File: src/rtl/spu_thermal_governor.sv
// spu_thermal_governor: per-zone thermal governor for the phononic path.
// Each zone runs a debounced NORMAL/THROTTLE/EMERGENCY Moore FSM with
// hysteresis on exit, a stale-sensor timeout that forces throttling, and
// contributes excess temperature to a shared saturating harvest accumulator.

// One thermal zone: FSM, debounce counter, stale timer and latched sample.
module spu_thermal_zone #(
    parameter int                TEMP_W       = 12,
    parameter logic [TEMP_W-1:0] T_THROTTLE   = 12'hC00,
    parameter logic [TEMP_W-1:0] T_EMERG      = 12'hF00,
    parameter logic [TEMP_W-1:0] HYST         = 12'h080,
    parameter int                DEBOUNCE     = 4,
    parameter int                STALE_CYCLES = 1024,
    parameter int                HARV_SHIFT   = 4
) (
    input  logic              clk,
    input  logic              rst,
    input  logic [TEMP_W-1:0] temp,
    input  logic              valid,
    output logic              throttle,
    output logic              emergency,
    output logic              stale,
    output logic              throttle_nxt,
    output logic              enter_emerg,
    output logic [TEMP_W-1:0] harvest_term
);
    localparam int CNT_W = $clog2(DEBOUNCE + 1);
    localparam int STL_W = $clog2(STALE_CYCLES + 1);
    localparam logic [CNT_W-1:0]  DB_LAST    = CNT_W'(DEBOUNCE - 1);
    localparam logic [STL_W-1:0]  STALE_MAX  = STL_W'(STALE_CYCLES);
    localparam logic [TEMP_W-1:0] EMERG_EXIT = T_EMERG - HYST;
    localparam logic [TEMP_W-1:0] THR_EXIT   = T_THROTTLE - HYST;

    typedef enum logic [1:0] {
        ZS_NORMAL    = 2'd0,
        ZS_THROTTLE  = 2'd1,
        ZS_EMERGENCY = 2'd2
    } zone_state_e;

    zone_state_e       state_q, state_d, target;
    logic [CNT_W-1:0]  dcnt_q, dcnt_d;
    logic [STL_W-1:0]  stale_q, stale_d;
    logic [TEMP_W-1:0] latched_q;
    logic              qualify;

    // Next-state: emergency entry bypasses debounce; all other moves need
    // DEBOUNCE consecutive qualifying valid samples, firing on the last one.
    always_comb begin
        state_d = state_q;
        dcnt_d  = dcnt_q;
        qualify = 1'b0;
        target  = state_q;
        case (state_q)
            ZS_NORMAL: begin
                qualify = (temp >= T_THROTTLE);
                target  = ZS_THROTTLE;
            end
            ZS_THROTTLE: begin
                qualify = (temp < THR_EXIT);
                target  = ZS_NORMAL;
            end
            ZS_EMERGENCY: begin
                qualify = (temp < EMERG_EXIT);
                target  = ZS_THROTTLE;
            end
            default: begin
                // unreachable encoding: fall back toward NORMAL
                qualify = 1'b1;
                target  = ZS_NORMAL;
            end
        endcase
        if (valid) begin
            if (temp >= T_EMERG) begin
                state_d = ZS_EMERGENCY;
                dcnt_d  = '0;
            end else if (qualify) begin
                if (dcnt_q >= DB_LAST) begin
                    state_d = target;
                    dcnt_d  = '0;
                end else begin
                    dcnt_d = dcnt_q + CNT_W'(1);
                end
            end else begin
                dcnt_d = '0;
            end
        end
    end

    // Stale timer: cleared by any valid sample, otherwise counts up and parks.
    always_comb begin
        stale_d = stale_q;
        if (valid)
            stale_d = '0;
        else if (stale_q != STALE_MAX)
            stale_d = stale_q + STL_W'(1);
    end

    // Zone state registers; latched temp keeps the last valid sample.
    always_ff @(posedge clk) begin
        if (rst) begin
            state_q   <= ZS_NORMAL;
            dcnt_q    <= '0;
            stale_q   <= '0;
            latched_q <= '0;
        end else begin
            state_q <= state_d;
            dcnt_q  <= dcnt_d;
            stale_q <= stale_d;
            if (valid)
                latched_q <= temp;
        end
    end

    assign stale        = (stale_q == STALE_MAX);
    assign emergency    = (state_q == ZS_EMERGENCY);
    assign throttle     = (state_q != ZS_NORMAL) || stale;
    assign throttle_nxt = (state_d != ZS_NORMAL) || (stale_d == STALE_MAX);
    assign enter_emerg  = (state_d == ZS_EMERGENCY) && (state_q != ZS_EMERGENCY);
    assign harvest_term = ((state_q != ZS_NORMAL) && (latched_q >= T_THROTTLE))
                          ? ((latched_q - T_THROTTLE) >> HARV_SHIFT) : '0;
endmodule

// Top: NUM_ZONES zone instances plus shared irq, count and harvest logic.
module spu_thermal_governor #(
    parameter int                NUM_ZONES    = 4,
    parameter int                TEMP_W       = 12,
    parameter logic [TEMP_W-1:0] T_THROTTLE   = 12'hC00,
    parameter logic [TEMP_W-1:0] T_EMERG      = 12'hF00,
    parameter logic [TEMP_W-1:0] HYST         = 12'h080,
    parameter int                DEBOUNCE     = 4,
    parameter int                STALE_CYCLES = 1024,
    parameter int                HARV_W       = 16,
    parameter int                HARV_SHIFT   = 4
) (
    input  logic                                 clk,
    input  logic                                 rst,
    input  logic [NUM_ZONES*TEMP_W-1:0]          temp_sensors,
    input  logic [NUM_ZONES-1:0]                 temp_valid,
    input  logic                                 harvest_clr,
    output logic [NUM_ZONES-1:0]                 thermal_throttle,
    output logic [NUM_ZONES-1:0]                 thermal_emergency,
    output logic [NUM_ZONES-1:0]                 sensor_stale,
    output logic [$clog2(NUM_ZONES+1)-1:0]       throttle_count,
    output logic                                 emerg_irq,
    output logic [HARV_W-1:0]                    harvested_power
);
    localparam int CNT_W = $clog2(NUM_ZONES + 1);
    localparam int SUM_W = TEMP_W + $clog2(NUM_ZONES + 1);
    localparam int ACC_W = ((HARV_W > SUM_W) ? HARV_W : SUM_W) + 1;
    localparam logic [ACC_W-1:0] HARV_SAT = (ACC_W'(1) << HARV_W) - ACC_W'(1);

    logic [NUM_ZONES-1:0]             throttle_nxt;
    logic [NUM_ZONES-1:0]             enter_emerg;
    logic [NUM_ZONES-1:0][TEMP_W-1:0] terms;
    logic [SUM_W-1:0]                 term_sum;
    logic [CNT_W-1:0]                 count_d;
    logic [ACC_W-1:0]                 acc_sum;
    logic [HARV_W-1:0]                harv_d;

    for (genvar i = 0; i < NUM_ZONES; i++) begin : g_zone
        spu_thermal_zone #(
            .TEMP_W       (TEMP_W),
            .T_THROTTLE   (T_THROTTLE),
            .T_EMERG      (T_EMERG),
            .HYST         (HYST),
            .DEBOUNCE     (DEBOUNCE),
            .STALE_CYCLES (STALE_CYCLES),
            .HARV_SHIFT   (HARV_SHIFT)
        ) u_zone (
            .clk          (clk),
            .rst          (rst),
            .temp         (temp_sensors[i*TEMP_W +: TEMP_W]),
            .valid        (temp_valid[i]),
            .throttle     (thermal_throttle[i]),
            .emergency    (thermal_emergency[i]),
            .stale        (sensor_stale[i]),
            .throttle_nxt (throttle_nxt[i]),
            .enter_emerg  (enter_emerg[i]),
            .harvest_term (terms[i])
        );
    end

    // Popcount of next-cycle throttle vector keeps the count aligned with
    // thermal_throttle; harvest sums pre-edge zone terms with saturation.
    always_comb begin
        count_d  = '0;
        term_sum = '0;
        for (int i = 0; i < NUM_ZONES; i++) begin
            count_d  = count_d + CNT_W'(throttle_nxt[i]);
            term_sum = term_sum + SUM_W'(terms[i]);
        end
        acc_sum = ACC_W'(harvested_power) + ACC_W'(term_sum);
        harv_d  = (acc_sum > HARV_SAT) ? {HARV_W{1'b1}} : acc_sum[HARV_W-1:0];
    end

    // Shared registered outputs; clear beats accumulation.
    always_ff @(posedge clk) begin
        if (rst) begin
            throttle_count  <= '0;
            emerg_irq       <= 1'b0;
            harvested_power <= '0;
        end else begin
            throttle_count  <= count_d;
            emerg_irq       <= |enter_emerg;
            harvested_power <= harvest_clr ? '0 : harv_d;
        end
    end
endmodule
File: config.mk
export PLATFORM = asap7
export DESIGN_NAME = spu_thermal_governor
export DESIGN_NICKNAME = d
export VERILOG_FILES = /design/src/rtl/spu_thermal_governor.sv
export SDC_FILE = /design/constraint.sdc
export NUM_CORES = 1
export LEC_CHECK = 0
export ABC_AREA = 1
export BUFFER_PORTS_ARGS = -buffer_cell BUFx2_ASAP7_75t_R
export CAP_MARGIN = 20
export CORE_ASPECT_RATIO = 1.4
export CORE_MARGIN = 2
export CORE_UTILIZATION = 59
export CORNER = WC
export DETAILED_ROUTE_END_ITERATION = 12
export PLACE_DENSITY = 0.82
export SLEW_MARGIN = 20
export SYNTH_ARGS = -nofsm -noshare
export SYNTH_HDL_FRONTEND = slang
export SYNTH_SLANG_ARGS = --single-unit
export TNS_END_PERCENT = 1
File: constraint.sdc
# times in ps, capacitances in fF
create_clock -name clk -period 1150 [get_ports clk]
set_clock_uncertainty 15 [all_clocks]
set_input_delay 57.5 -clock clk [delete_from_list [all_inputs] [get_ports clk]]
set_output_delay 57.5 -clock clk [all_outputs]
set_load 2 [all_outputs]
==> results.sh <==
export IMPL_reg2reg_from="g_zone[0].u_zone.state_q[0]"
export IMPL_rr_worst_depth=18
export IMPL_ir_worst_vdd_v=0.000946
export IMPL_cts_buffers_inserted=9
export IMPL_r2r_end="harvested_power[14]"
export IMPL_slew_headroom_pct=26.0
export IMPL_crit_buf_inv=4
export IMPL_drt_iter0_drc=156
export IMPL_yosys_warnings=1
export IMPL_drt_pass1_iterations=3
export IMPL_multi_input_area_um2=55.9
export IMPL_syn_inst=822
export IMPL_cts_resized=0
export IMPL_netlist_top_cells_count="130 x INVx1, 112 x DFFHQNx1, 98 x NOR2x1"
export IMPL_p_comb_share_pct=14.1
export IMPL_postSynthAreaPerCell_um2=0.120
export IMPL_slew_violations=0
export IMPL_start_util_pct=61.0
export IMPL_max_cap_viol_count=0
export IMPL_finalSetupTns_ps=0
export IMPL_grt_usage_pct=7.66
export IMPL_ys_flop_type="DFFHQNx1"
export IMPL_vias=6612
export IMPL_clock_root_buffer="BUFx4"
export IMPL_cp_cell_sequence="INVx1 > OA211x2 > NAND2x1 > FAx1 > FAx1 > INVx1 > FAx1 > OR2x4 > FAx1 > INVx1 > OR3x1 > NAND2x1 > AND4x1 > INVx1 > AOI21x1 > NAND2x1 > XOR2x2 > AOI21x1"
export IMPL_switching_power_mw=0.0424
export IMPL_max_freq_mhz=939
export IMPL_p_per_area_nw_per_um2=1500
export IMPL_internal_power_mw=0.118
export IMPL_hold_viol=0
export IMPL_yosys_area_top_type="DFFHQNx1"
export IMPL_grt_max_degree=50
export IMPL_syn_cell_area_um2=98.4
export IMPL_clk_path_buf_depth=2
export IMPL_grt_pass1_vias=6482
export IMPL_clock_power_share_pct=27.3
export IMPL_gp_congestion=0.578
export IMPL_fp_dieW_um=14.9
export IMPL_clock_latency_ps=100
export IMPL_num_io_pins=87
export IMPL_synth_seq_cells=112
export IMPL_dp_cells=958
export IMPL_slowest_stage="FAx1"
export IMPL_final_nets=983
export IMPL_ys_seq_area_share_pct=33.2
export IMPL_seq_area_um2=32.7
export IMPL_crit_path_end_kind="flip-flop"
export IMPL_antennaDiodeCount=0
export IMPL_startpoint_type="flip-flop"
export IMPL_gr_total_overflow=0
export IMPL_die_y_um=19.3
export IMPL_required_ps=1209
export IMPL_hold_class="input port to flip-flop"
export IMPL_final_cells=1025
export IMPL_critical_path_top_delay_family="adder cells"
export IMPL_tightestPinTransition_ps=237
export IMPL_synth_area_top_cells="DFFHQNx1 33%, NOR2x1 8.7%, INVx1 5.8%"
export IMPL_fillers=822
export IMPL_seq_power_share_pct=58.6
export IMPL_holdPathStages=3
export IMPL_outcome="complete, no violations"
export IMPL_htreeDepth=3
export IMPL_post_route_min_period_ps=1065
export IMPL_final_util_pct=67.3
export IMPL_post_route_period_util_pct=92.6
export IMPL_syn_nets=895
export IMPL_path_max_fanout=6
export IMPL_slowest_delay_ps=144
export IMPL_async_flop_share_pct=0
export IMPL_rsz0062_at_grt="no"
export IMPL_p_leak_nw=1390
export IMPL_ant_nets=0
export IMPL_rows=55
export IMPL_worstHoldStart="temp_valid[3]"
export IMPL_synth_top_cell_area_share_pct=33.2
export IMPL_hpwl_mm=1.41
export IMPL_core_area_um2=161
export IMPL_yosysMostFrequentCell="INVx1"
export IMPL_wl_per_cell_um=1.75
export IMPL_route_detailed_drc=0
export IMPL_whs_endpoint="g_zone[3].u_zone.latched_q[7]"
export IMPL_grt_pass1_wl_mm=2.97
export IMPL_r2r_slack_ps=85
export IMPL_area_growth_pct=10.3
export IMPL_cts_sinks=112
export IMPL_path_class="flip-flop to flip-flop"
export IMPL_drive_above_1_share_pct=33.6
export IMPL_setup_violations=0
export IMPL_synth_distinct_cells=40
export IMPL_numPortBuffers=70
export IMPL_cts_tree="built"
export IMPL_worstPathArrival_ps=1125
export IMPL_dieArea_um2=287
export IMPL_swShare_pct=26.2
export IMPL_viasPerCell=6.45
export IMPL_clk_pin_slew_ps=47
export IMPL_finalWirelength_mm=1.80
==> registers in the layout, summed over array words and instances, names as in the netlist <==
signal                   count
g_zone.u_zone.dcnt_q         8
throttle_count               3
emerg_irq                    1
g_zone.u_zone.stale_q       44
g_zone.u_zone.state_q        8
g_zone.u_zone.latched_q     32
harvested_power             16
==> logic make-up (layout without fill, tap and decap cells) <==
group           count (synthesis)  in the layout  share of synthesized area (%)
fa+ha+maj                      19             19                           3.87
xor+xnor                       34             34                           5.57
simple gates                  324            324                           30.8
buf+inv                       184            277                           10.0
compound gates                149            149                           16.5
flops                         112            112                           33.2
==> what timing repair did <==
action,4_1_cts,5_1_grt
hold endpoints to repair,30,8
endpoints found under the setup margin,0,0
hold buffers,43,8
setup buffers,0,0
==> routing by layer <==
layer	vias to the layer above	global-route usage (%)	routed length (um)	part of all wire, %
M1	2716	-	-	-
M5	0	2.27	53	3.0
M6	0	0	0	0
M4	46	1.94	123	6.9
M2	3590	15.4	644	36
M3	260	17.2	973	54
M7	-	0	0	0
==> layout make-up <==
type                       instances  area share (%)
multi-input combinational        526            51.5
clock inverter                     4           0.336
clock buffer                      12            1.05
timing repair buffer             126            8.46
inverter                         135            5.63
sequential                       112            30.1
tap                              110            2.96
==> tightest hold or removal path: stages <==
cell and delay (ps):
BUFx2 41, AOI21x1 22, BUFx2 26
==> cell usage in the layout (no fill, tap or decap), types with 2 or more instances in the layout <==
master,Yosys,final
NOR2x2,3,3
BUFx2,47,129
AND2x4,2,2
AO21x1,23,23
XOR2x1,2,2
AO32x1,3,3
AND2x2,47,47
NAND2x2,3,3
OR3x1,30,30
AO22x1,3,3
NAND3x1,9,9
AOI21x1,37,37
FAx1,18,18
INVx3,2,5
OR2x2,8,8
INVx5,1,2
AND4x1,9,9
OAI22x1,2,2
AND5x1,4,4
OAI21x1,18,18
BUFx4,0,9
DFFHQNx1,112,112
XOR2x2,26,26
OA211x2,16,16
AND3x1,38,38
XNOR2x2,6,6
OA21x2,45,45
INVx1,130,129
NAND2x1,65,65
NOR3x1,5,5
NOR2x1,98,98
==> power groups by stage <==
| stage | Clock (mW) | Combinational, mW | Sequential, mW |
|---|---|---|---|
| 6_report | 0.0443 | 0.0229 | 0.0951 |
| 4_1_cts | 0.0447 | 0.0226 | 0.0951 |
| 2_1_floorplan | 0 | 0.0174 | 0.0988 |
| 5_1_grt | 0.0476 | 0.0241 | 0.0953 |
| 3_3_place_gp | 0 | 0.0202 | 0.0989 |
| 3_5_place_dp | 0 | 0.0205 | 0.0990 |
==> worst max-delay path by stage <==
stage / depth (start not counted) / slack (ps) / start / to
4_1_cts: 18 / 85 / g_zone[0].u_zone.state_q[0] / harvested_power[14]
3_3_place_gp: 18 / 107 / g_zone[0].u_zone.state_q[0] / harvested_power[14]
5_1_grt: 18 / 35 / g_zone[0].u_zone.state_q[1] / harvested_power[14]
6_report: 18 / 85 / g_zone[0].u_zone.state_q[0] / harvested_power[14]
3_5_place_dp: 18 / 94 / g_zone[0].u_zone.state_q[0] / harvested_power[14]
2_1_floorplan: 18 / 130 / g_zone[0].u_zone.state_q[0] / harvested_power[14]
==> stage by stage <==
step                setup WS [ps]  hold WS (ps)  total power, mW  cell area, um2
floorplan                     130          52.5            0.116            98.4
global placement              107          63.5            0.119             103
detailed placement           94.5          66.1            0.119             103
CTS                          84.8         0.461            0.162             108
global route                 34.6         0.809            0.167             109
finish                       84.5          8.18            0.162             109
Power figures use the tool's default switching activity.
